--- src/rtl/digi_ota_pkg.sv ---
// Shared types and constants for the OTA duty-cycle meter.
package digi_ota_pkg;

  typedef enum logic [1:0] {
    IDLE    = 2'd0,
    MEASURE = 2'd1,
    DONE    = 2'd2
  } state_e;

  localparam int WIN_LOG2_DEF = 8;
  localparam int OUT_W_DEF    = 8;
  localparam int FILT_LEN_DEF = 3;

  localparam logic [7:0] EDGE_MAX = 8'd255;

  function automatic logic [7:0] sat_inc8(input logic [7:0] v, input logic inc);
    return (inc && (v != EDGE_MAX)) ? (v + 8'd1) : v;
  endfunction

endpackage

--- src/rtl/digi_ota_duty_meter_if.sv ---
// Control/result bundle between the tile logic and the duty meter.
interface digi_ota_duty_meter_if import digi_ota_pkg::*; #(
  parameter int OUT_W = OUT_W_DEF
) ();
  logic             ena;
  logic             cmp_in;
  logic             start;
  logic             cont;
  logic [OUT_W-1:0] dout;
  logic [7:0]       edges;
  logic             dout_valid;
  logic             busy;

  modport master (
    output ena, cmp_in, start, cont,
    input  dout, edges, dout_valid, busy
  );

  modport slave (
    input  ena, cmp_in, start, cont,
    output dout, edges, dout_valid, busy
  );
endinterface

--- src/rtl/digi_ota_sync_filt.sv ---
// Two-flop synchroniser, run-length de-glitch filter and rising-edge detect
// for the asynchronous comparator bit.
module digi_ota_sync_filt import digi_ota_pkg::*; #(
  parameter int FILT_LEN = FILT_LEN_DEF
) (
  input  logic clk,
  input  logic rst_n,
  input  logic ena,
  input  logic d_async,
  output logic f,
  output logic rise
);

  localparam logic [2:0] RUN_LAST = 3'(FILT_LEN - 1);

  logic       s1_q, s2_q, f_q, fdly_q;
  logic       s1_d, s2_d, f_d, fdly_d;
  logic [2:0] run_q, run_d;

  // Next state; run_q counts consecutive synced samples that disagree with f.
  always_comb begin
    s1_d   = d_async;
    s2_d   = s1_q;
    fdly_d = f_q;
    f_d    = f_q;
    run_d  = run_q;
    if (s2_q == f_q) begin
      run_d = 3'd0;
    end else if (run_q == RUN_LAST) begin
      f_d   = s2_q;
      run_d = 3'd0;
    end else begin
      run_d = run_q + 3'd1;
    end
  end

  // State registers, frozen while ena is low.
  always_ff @(posedge clk) begin
    if (!rst_n) begin
      s1_q   <= 1'b0;
      s2_q   <= 1'b0;
      f_q    <= 1'b0;
      fdly_q <= 1'b0;
      run_q  <= 3'd0;
    end else if (ena) begin
      s1_q   <= s1_d;
      s2_q   <= s2_d;
      f_q    <= f_d;
      fdly_q <= fdly_d;
      run_q  <= run_d;
    end
  end

  assign f    = f_q;
  assign rise = f_q & ~fdly_q;

endmodule

--- src/rtl/digi_ota_duty_meter.sv ---
// Duty-cycle meter: counts filtered-high samples and rising edges over a
// window of 2^WIN_LOG2 enabled clocks and reports a scaled, saturated code.
module digi_ota_duty_meter import digi_ota_pkg::*; #(
  parameter int WIN_LOG2 = WIN_LOG2_DEF,
  parameter int OUT_W    = OUT_W_DEF,
  parameter int FILT_LEN = FILT_LEN_DEF
) (
  input logic                   clk,
  input logic                   rst_n,
  digi_ota_duty_meter_if.slave  bus
);

  localparam int                   SHIFT    = WIN_LOG2 - OUT_W;
  localparam logic [WIN_LOG2-1:0]  WIN_LAST = {WIN_LOG2{1'b1}};
  localparam logic [WIN_LOG2-1:0]  WIN_ONE  = {{(WIN_LOG2-1){1'b0}}, 1'b1};
  localparam logic [WIN_LOG2:0]    DOUT_MAX = (WIN_LOG2+1)'((1 << OUT_W) - 1);

  state_e              state_q, state_d;
  logic [WIN_LOG2-1:0] win_q, win_d;
  logic [WIN_LOG2:0]   hi_q, hi_d;
  logic [7:0]          edge_q, edge_d;
  logic [OUT_W-1:0]    dout_q, dout_d;
  logic [7:0]          edges_q, edges_d;
  logic                valid_q, valid_d;
  logic                busy_q, busy_d;

  logic                f_s, rise_s;
  logic [WIN_LOG2:0]   hi_add_s;
  logic [WIN_LOG2:0]   scaled_s;
  logic [7:0]          edge_add_s;

  digi_ota_sync_filt #(.FILT_LEN(FILT_LEN)) u_sync_filt (
    .clk     (clk),
    .rst_n   (rst_n),
    .ena     (bus.ena),
    .d_async (bus.cmp_in),
    .f       (f_s),
    .rise    (rise_s)
  );

  // Running sums including this cycle's sample, and the scaled result.
  always_comb begin
    hi_add_s   = hi_q + {{WIN_LOG2{1'b0}}, f_s};
    edge_add_s = sat_inc8(edge_q, rise_s);
    scaled_s   = hi_add_s >> SHIFT;
  end

  // FSM next state, counters and result latching.
  always_comb begin
    state_d = state_q;
    win_d   = win_q;
    hi_d    = hi_q;
    edge_d  = edge_q;
    dout_d  = dout_q;
    edges_d = edges_q;
    valid_d = 1'b0;
    case (state_q)
      IDLE: begin
        if (bus.start) begin
          state_d = MEASURE;
          win_d   = '0;
          hi_d    = '0;
          edge_d  = 8'd0;
        end else begin
          state_d = IDLE;
        end
      end
      MEASURE: begin
        win_d  = win_q + WIN_ONE;
        hi_d   = hi_add_s;
        edge_d = edge_add_s;
        if (win_q == WIN_LAST) begin
          state_d = DONE;
          valid_d = 1'b1;
          edges_d = edge_add_s;
          dout_d  = (scaled_s > DOUT_MAX) ? DOUT_MAX[OUT_W-1:0] : scaled_s[OUT_W-1:0];
        end else begin
          state_d = MEASURE;
        end
      end
      DONE: begin
        win_d   = '0;
        hi_d    = '0;
        edge_d  = 8'd0;
        state_d = bus.cont ? MEASURE : IDLE;
      end
      default: begin
        state_d = IDLE;
      end
    endcase
    busy_d = (state_d != IDLE);
  end

  // State and output registers; ena low freezes everything.
  always_ff @(posedge clk) begin
    if (!rst_n) begin
      state_q <= IDLE;
      win_q   <= '0;
      hi_q    <= '0;
      edge_q  <= 8'd0;
      dout_q  <= '0;
      edges_q <= 8'd0;
      valid_q <= 1'b0;
      busy_q  <= 1'b0;
    end else if (bus.ena) begin
      state_q <= state_d;
      win_q   <= win_d;
      hi_q    <= hi_d;
      edge_q  <= edge_d;
      dout_q  <= dout_d;
      edges_q <= edges_d;
      valid_q <= valid_d;
      busy_q  <= busy_d;
    end
  end

  // A DONE held by ena=0 must not present a valid pulse until ena returns.
  assign bus.dout_valid = valid_q & bus.ena;
  assign bus.dout       = dout_q;
  assign bus.edges      = edges_q;
  assign bus.busy       = busy_q;

endmodule

--- src/flat_wrapper.sv ---
// flat-port wrapper written by rule: the top's interface ports become plain ports
module digi_ota_duty_meter_flat import digi_ota_pkg::*;
#(
  parameter int WIN_LOG2 = WIN_LOG2_DEF,
  parameter int OUT_W    = OUT_W_DEF,
  parameter int FILT_LEN = FILT_LEN_DEF
)
  (clk, rst_n, bus_ena, bus_cmp_in, bus_start, bus_cont, bus_dout, bus_edges, bus_dout_valid, bus_busy);
  digi_ota_duty_meter_if #(.OUT_W(OUT_W)) bus_i ();
  input logic clk;
  input logic rst_n;
  input wire logic [$bits(bus_i.ena)-1:0] bus_ena;
  input wire logic [$bits(bus_i.cmp_in)-1:0] bus_cmp_in;
  input wire logic [$bits(bus_i.start)-1:0] bus_start;
  input wire logic [$bits(bus_i.cont)-1:0] bus_cont;
  output wire logic [$bits(bus_i.dout)-1:0] bus_dout;
  output wire logic [$bits(bus_i.edges)-1:0] bus_edges;
  output wire logic [$bits(bus_i.dout_valid)-1:0] bus_dout_valid;
  output wire logic [$bits(bus_i.busy)-1:0] bus_busy;
  assign bus_i.ena = bus_ena;
  assign bus_i.cmp_in = bus_cmp_in;
  assign bus_i.start = bus_start;
  assign bus_i.cont = bus_cont;
  assign bus_dout = bus_i.dout;
  assign bus_edges = bus_i.edges;
  assign bus_dout_valid = bus_i.dout_valid;
  assign bus_busy = bus_i.busy;
  digi_ota_duty_meter #(.WIN_LOG2(WIN_LOG2), .OUT_W(OUT_W), .FILT_LEN(FILT_LEN)) u_core (.clk(clk), .rst_n(rst_n), .bus(bus_i));
endmodule
--- config.mk ---
export PLATFORM = ihp-sg13g2
export DESIGN_NAME = digi_ota_duty_meter_flat
export DESIGN_NICKNAME = d
export VERILOG_FILES = /design/src/rtl/digi_ota_pkg.sv /design/src/rtl/digi_ota_duty_meter_if.sv /design/src/rtl/digi_ota_sync_filt.sv /design/src/rtl/digi_ota_duty_meter.sv /design/src/flat_wrapper.sv
export SDC_FILE = /design/constraint.sdc
export NUM_CORES = 1
export LEC_CHECK = 0
export BUFFER_PORTS_ARGS = -buffer_cell sg13g2_buf_2
export CAP_MARGIN = 20
export CORE_MARGIN = 22
export CORE_UTILIZATION = 45
export DETAILED_ROUTE_END_ITERATION = 10
export SYNTH_ARGS = -nofsm -noshare
export SYNTH_HDL_FRONTEND = slang
export SYNTH_SLANG_ARGS = --single-unit
--- constraint.sdc ---
create_clock -name clk -period 1.56 [get_ports clk]
set_input_delay 0.078 -clock clk [delete_from_list [all_inputs] [get_ports clk]]
set_output_delay 0.078 -clock clk [all_outputs]
set_load 0.005 [all_outputs]
==> results of run 1 <==
-- per-stage QoR --
step           setup WS, ns  hold slack (ns)
5_1_grt              0.0374          0.00722
3_5_place_dp          0.161            0.268
6_report              0.145           0.0156
4_1_cts               0.145          0.00908
2_1_floorplan         0.307            0.188
3_3_place_gp          0.210            0.257
-- critical path, delay by kind of cell (launching register included) --
kind | cells | cell delay [ns]
AO/OA/AOI/OAI | 1 | 0.13
XOR/XNOR | 1 | 0.26
flip-flops | 1 | 0.23
AND/OR/NAND/NOR | 3 | 0.66
-- state kept, by name (all words and copies together), names as in the netlist, 3 cells and up --
register / count
u_core.bus.dout: 8
u_core.bus.edges: 8
u_core.edge_q: 8
u_core.hi_q: 9
u_core.u_sync_filt.run_q: 3
u_core.win_q: 8
-- cell families (layout without fill, tap and decap cells) --
group                  count (synthesis)  count (layout)  share of synthesized area (%)
AO/OA/AOI/OAI                         96              96                           18.2
other                                  1              51                          0.145
buffers and inverters                 27              73                           4.50
flip-flops                            51              51                           50.0
multiplexers                           3               3                           1.09
XOR/XNOR                               6               6                           1.74
AND/OR/NAND/NOR                      135             135                           24.3
-- power by group --
part	switching, mW	internal, mW	total (mW)
Combinational	0.0725	0.0282	0.101
Clock	0.288	0.222	0.511
Sequential	0.00415	1.77	1.77
-- routing by layer --
layer   track usage, %  share of wire, %  up-vias  wire length [um]
Metal1               -                 -     1299                 -
Metal2            13.4                51     1101              4400
Metal3            9.34                48       27              4190
Metal4               0               1.3        0               117
Metal5               0                 0        -                 0
-- area by class of cell --
class	instances	area, um^2
fillers	616	4960
flip-flops and latches	51	2500
multi-input cells	240	2270
repair buffers	53	445
inverters	6	32.7
clock buffers	9	131
clock inverters	5	27.2
tie cells	51	370
-- cell usage in the layout, fill, tap and decap left out, types with 12 or more instances in the layout --
master    instances
dfrbpq_1         51
tiehi            51
o21ai_1          41
nor2_1           38
a21oi_1          37
buf_1            28
buf_2            24
nand2_1          21
nand3_1          16
a22oi_1          14
nor3_1           12
-- worst max path at each step --
stage | endpoint | startpoint | slack, ns | cells after the start
global placement | u_core.bus.dout[4] | u_core.hi_q[2] | 0.21 | 5
floorplan | u_core.bus.dout[0] | u_core.hi_q[2] | 0.31 | 7
detailed placement | u_core.bus.dout[6] | u_core.hi_q[2] | 0.16 | 5
global route | u_core.bus.dout[4] | u_core.state_q[0] | 0.04 | 6
CTS | u_core.bus.dout[6] | u_core.hi_q[2] | 0.15 | 5
finish | u_core.bus.dout[6] | u_core.hi_q[2] | 0.14 | 5
==> metrics.txt, run 1 <==
Min Clock Period, post-route=1.42 ns; worst r2r dst=u_core.bus.dout[6]; placed cells=401; final net count=418; vias in the first global route=2503; max_cap viols=0; Final Max Tran Viols=0; power per standard cell area=413 nW/um^2; Hold EP=u_core.u_sync_filt.s1_q; ys flop type=dfrbpq_1; Tcrit/Tclk final=90.7%; startpoint types=flop; Ys Warns=1; Worst Reg-to-Reg Cells=5; Final Cell Area=5770 um^2; r2r startpoint=u_core.hi_q[2]; CTS tree=done; crit path cell chain=and4_1 -> and4_1 -> and3_1 -> xnor2_1 -> a21oi_1; # rows=27; core area=10700 um^2; post-CTS setup buffers=0; initial antenna violation count=0; syn_area_per_cell=15.7 um^2; htree depth=3; CP required=1.66 ns; CP max-delay cell=and4_1; fmax=0.707 GHz; cell accounting for the most synthesized area=dfrbpq_1; Worst VDD drop=4700 uV; final hold viol count=0; Worst path most repeated cell=and4_1; Clock transition at path regs=0.05 ns; largest net degree at the start of global routing=9; flop and latch count out of synthesis=51; HP Start=bus_cmp_in; Clock Latency Late Sink=0.24 ns; Die Wd=149 um; vias=2427; Gates resized, CTS repair=0; max-fanout violation count=0; Min-Delay Path Depth=3; RSZ-0062 raised after global routing=false; Area after DPL=5620 um^2; Finished Layout Cells=415; DR pass1 iterations=4; relative slew slack=87.5%; overall power=2.39 mW; global-route wire length before repair=14.3 mm; routed len/inst=21.0 um; CTS buffer count=9; Starting Density=46.6%; sequential share of the synthesized area=50.0%; status=complete, no violations; # setup viols final=0; diodes inserted=0; final core occ=53.8%; P_leak=331 nW; Arr. time, crit path=1.52 ns; Worst Setup End Kind=flop; tap cells=0; synthesized cell area=5000 um^2; Area Growth Syn to Fin=15.5%; min-delay worst type=input port to flop; chip height=149 um; drc violations=0; TNS Setup=0 ns; Buffers on Ports=23; DP Wirelength=6.65 mm; Root Buffer=buf_4; CP Class=flop to flop; Clock Tree Buf Depth=2; CP peak stage delay=0.26 ns; top post-synthesis cells by area=dfrbpq_1 50%, o21ai_1 7.4%, a21oi_1 6.7%, nor2_1 5.5%, nand2_1 3.0%; Global Route Usage Sum=5.57%; Synth top area share=50.0%; worst slew pin tran=0.314 ns; Ports=24; GR Overflow Total=0; ANT nets after route=0; drt total wl=8.70 mm; count of cell types in the netlist=29; GPL Wtd Cong=0.481; DRT iter0 DRCs=150; cts hold-fix bufs=0; Worst Skew=0.00681 ns; share of cells above drive strength 1=8.43%; R2R setup slack=0.14 ns; most common cell in the netlist=dfrbpq_1; Vias/cell=5.85; Sink Count=51; die area=22300 um^2; Mapped Cells=319; Post-synth top cells=51 x dfrbpq_1, 41 x o21ai_1, 38 x nor2_1; Critical Path Fanout Max=8
(Power assumes the default switching activity.)
==> inputs of run 2 (changes only) <==
- CORE_MARGIN: 22 -> 35
==> run 2 against run 1 <==
  * Largest cell class unchanged
  * Clock-buffer cell count unchanged
  * Hold slack improved by 0.0065 ns
  * Clock power increased by 0.8%
  * Register-to-register slack about the same
  * Largest power group unchanged
  * Critical path depth unchanged
==> metrics.txt, run 2 (synthesis gave the netlist of run 1 again) <==
status=complete, no violations; drt total wl=8.65 mm; largest net degree at the start of global routing=9; vias=2364; Critical Path Fanout Max=8; most frequent cells in the layout=51 x dfrbpq_1, 51 x tiehi, 41 x o21ai_1; Clock Latency Late Sink=0.24 ns; Clock Tree Buf Depth=2; diodes inserted=0; Biggest register=u_core.hi_q; delay-heaviest family, CP=simple AND/OR/NAND/NOR gates; Buffers on Ports=23; ANT nets after route=0; final hold viol count=0; CP Class=flop to flop; final core occ=53.5%; Worst Skew=0.00886 ns; max-fanout violation count=0; relative slew slack=86.5%; Final Max Tran Viols=0; number of fill cells in the layout=624; # rows=27; Largest register FFs=9; fmax=0.708 GHz; Min Clock Period, post-route=1.41 ns; CP max-delay cell=xnor2_1; Worst Setup End Kind=flop; Arr. time, crit path=1.51 ns; Tcrit/Tclk final=90.5%; critical path buffer and inverter count=0; GR Overflow Total=0; initial antenna violation count=0; GPL Wtd Cong=0.482; Ports=24; RSZ-0062 raised after global routing=false; chip height=175 um; vias in the first global route=2401; tap cells=0; final net count=416; CTS tree=done; global-route wire length before repair=14.1 mm; power per standard cell area=416 nW/um^2; drc violations=0; # setup viols final=0; Die Wd=175 um; Root Buffer=buf_4; die area=30800 um^2; Global Route Usage Sum=3.91%; htree depth=3; DP Wirelength=6.68 mm; Sink Count=51; cts hold-fix bufs=0; DR pass1 iterations=4; Gates resized, CTS repair=0; Clock transition at path regs=0.05 ns; TNS Setup=0 ns; Worst VDD drop=4370 uV; min-delay worst type=input port to flop; Area Growth Syn to Fin=14.8%; worst slew pin tran=0.338 ns; Vias/cell=5.72; max_cap viols=0; Starting Density=46.6%; share of cells above drive strength 1=7.99%; core area=10700 um^2; DRT iter0 DRCs=140; Seq. cell area=2500 um^2; routed len/inst=21.0 um; Worst path most repeated cell=and4_1; CTS buffer count=9; post-CTS setup buffers=0; CP peak stage delay=0.28 ns; Multi-input gate area=2270 um^2; crit path cell chain=and4_1 -> and4_1 -> and3_1 -> xnor2_1 -> a21oi_1; P_leak=329 nW; CP required=1.66 ns; startpoint types=flop
-- run 2: layer usage --
metal / wire length, um / global-route usage [%] / up-vias
Metal5: 0 / 0 / -
Metal3: 4200 / 6.62 / 36
Metal4: 139 / 0 / 0
Metal1: - / - / 1299
Metal2: 4310 / 9.29 / 1029
-- run 2: layout make-up --
class	count	share of cell area [%]
flip-flops and latches	51	43.5
tie cells	51	6.45
clock buffers	9	2.28
multi-input cells	240	39.5
inverters	6	0.569
repair buffers	51	7.17
clock inverters	5	0.474
-- run 2: final timing paths --
check,from,to,slack [ns],cells after the start
hold / removal,bus_cmp_in,u_core.u_sync_filt.s1_q,0.02,3
setup reg to reg,u_core.hi_q[2],u_core.bus.dout[1],0.15,5
setup / recovery,u_core.hi_q[2],u_core.bus.dout[1],0.15,5
hold reg to reg,u_core.bus.edges[5],u_core.bus.edges[5],0.30,2
-- run 2: tightest hold or removal path, delay by kind of cell --
family,cells,cell delay (ns)
compound gates,1,0.05
buf+inv,1,0.06
simple gates,1,0.03
-- run 2: through the flow --
step	worst slack, ns	area, um^2	instances	hold slack, ns	total power, mW
after floorplan	0.307	5360	369	0.188	1.87
after global placement	0.176	5580	399	0.260	1.89
after detailed placement	0.156	5580	399	0.268	1.90
after CTS	0.144	5740	413	0.0114	2.41
after global routing	0.0518	5740	413	0.0100	2.46
final	0.148	5740	413	0.0221	2.39
-- run 2: power by group --
group | internal (mW) | switching [mW] | total [mW]
logic | 0.0268 | 0.0706 | 0.0975
clock network | 0.222 | 0.292 | 0.515
registers | 1.77 | 0.00456 | 1.77
==> inputs of run 3 (changes only) <==
==> constraint.sdc (replaced) <==
create_clock -name clk -period 1.56 [get_ports clk]
set_input_delay 0 -clock clk [delete_from_list [all_inputs] [get_ports clk]]
set_output_delay 0 -clock clk [all_outputs]
set_load 0.005 [all_outputs]
==> run 3 against run 2 <==
  * Wire length grew 0.94%
  * Worst setup slack gained 0.014 ns
  * Utilization grew 0.32 points
  * Die area is the same
  * Critical path depth is the same
  * Sequential cell count is the same
  * Critical endpoint is now u_core.bus.dout[0]
  * Largest power group unchanged
==> metrics.txt, run 3 (synthesis gave the netlist of run 1 again) <==
tap cells=0; Comb power frac=4.3%; GPL Wtd Cong=0.487; Critical Path Fanout Max=8; Tcrit/Tclk final=89.6%; worst slew pin tran=0.310 ns; largest net degree at the start of global routing=9; vias in the first global route=2389; routed len/inst=21.0 um; power per standard cell area=414 nW/um^2; overall power=2.39 mW; Largest register FFs=9; share of cells above drive strength 1=8.19%; fmax=0.716 GHz; min-delay worst type=input port to flop; GR Overflow Total=0; Clock Tree Buf Depth=2; Root Buffer=buf_4; Sequential Power Share=74.3%; Critical Path Source=u_core.hi_q[1]; max_cap viols=0; die area=30800 um^2; DP Wirelength=6.80 mm; core area=10700 um^2; CP Class=flop to flop; Arr. time, crit path=1.50 ns; post-route setup slack=0.162 ns; R2R setup slack=0.16 ns; CP peak stage delay=0.26 ns; # rows=27; drt total wl=8.74 mm; CTS buffer count=9; internal power=2.02 mW; Worst Setup End Kind=flop; Biggest register=u_core.hi_q; global-route wire length before repair=14.1 mm; vias=2422; DRT iter0 DRCs=116; Final Cell Area=5780 um^2; final net count=418; startpoint types=flop; Worst Skew=0.00549 ns; Worst Reg-to-Reg Cells=5; Die Wd=175 um; placed cells=399; Min-Delay Path Depth=4; TNS Setup=0 ns; CP max-delay cell=and4_1; Starting Density=46.6%; CTS tree=done; Clock Latency Late Sink=0.23 ns; Area Growth Syn to Fin=15.5%; most frequent cells in the layout=51 x dfrbpq_1, 51 x tiehi, 41 x o21ai_1; Worst VDD drop=2290 uV; Final Max Tran Viols=0; worst r2r dst=u_core.bus.dout[0]; initial antenna violation count=0; clock group share of total power=21.5%; relative slew slack=87.6%; r2r startpoint=u_core.hi_q[1]; Finished Layout Cells=415; Vias/cell=5.84; chip height=175 um; final hold viol count=0; CP endpoint=u_core.bus.dout[0]; P_sw=366 uW; CP required=1.66 ns; DR pass1 iterations=4; ANT nets after route=0; Area after DPL=5580 um^2; Worst path most repeated cell=and4_1; Clock transition at path regs=0.05 ns; Gates resized, CTS repair=0; RSZ-0062 raised after global routing=false; Sink Count=51; drc violations=0; status=complete, no violations; Ports=24; Min Clock Period, post-route=1.40 ns; diodes inserted=0; crit path cell chain=and4_1 -> and4_1 -> and3_1 -> xnor2_1 -> a21oi_1; max-fanout violation count=0; Global Route Usage Sum=3.87%; P_leak=323 nW; Setup WS pre-CTS=0.172 ns; sw frac=15.3%; htree depth=3; Buffers on Ports=23; # setup viols final=0
==> run 3: changes by cell type in the layout (fill, tap and decap cells not counted), sizes merged <==
| cell | previous run | this run |
|---|---|---|
| dlygate4sd3 | 0 | 2 |
==> run 3: power by group through the flow <==
stage,clock network (mW),logic [mW],registers [mW]
6_report,0.513,0.102,1.77
3_3_place_gp,0,0.0973,1.80
5_1_grt,0.580,0.118,1.77
2_1_floorplan,0,0.0681,1.80
4_1_cts,0.533,0.101,1.77
3_5_place_dp,0,0.0979,1.80
==> run 3: layout make-up <==
| cell class | count | area [um^2] |
|---|---|---|
| tie | 51 | 370 |
| clock buffer | 9 | 131 |
| clock inverter | 5 | 27.2 |
| fill | 637 | 4950 |
| sequential | 51 | 2500 |
| inverter | 6 | 32.7 |
| multi-input combinational | 240 | 2270 |
| timing repair buffer | 53 | 446 |
==> run 3: metal layers <==
layer	wire [um]	part of all wire (%)	vias up	track usage [%]
Metal5	0	0	-	0
Metal4	254	2.9	0	0
Metal3	4140	47	49	6.57
Metal2	4340	50	1073	9.16
Metal1	-	-	1300	-
==> run 3: worst max-delay path, delay by kind of cell, from the launching register on <==
family           cells  cell delay [ns]
XOR/XNOR             1             0.26
AO/OA/AOI/OAI        1             0.13
AND/OR/NAND/NOR      3             0.65
flip-flops           1             0.23
==> run 3: worst min path at each step <==
stage / end / from
floorplan: u_core.u_sync_filt.s1_q / bus_cmp_in
global placement: u_core.u_sync_filt.s1_q / bus_cmp_in
detailed placement: u_core.u_sync_filt.s1_q / bus_cmp_in
CTS: u_core.bus.busy / bus_cont
global route: u_core.bus.busy / bus_cont
finish: u_core.bus.busy / bus_cont
==> run 3: per-stage QoR <==
step | hold WS [ns] | utilization [%]
global placement | 0.184 | 52.1
detailed placement | 0.192 | 52.1
CTS | 0.0294 | 53.8
global route | 0.0347 | 53.8
finish | 0.0430 | 53.8
floorplan | 0.110 | -
==> run 3: what timing repair did <==
item                                   in CTS  in global routing
setup buffers                               0                  0
endpoints found under the hold margin       4                  0
hold buffers                                2                  0
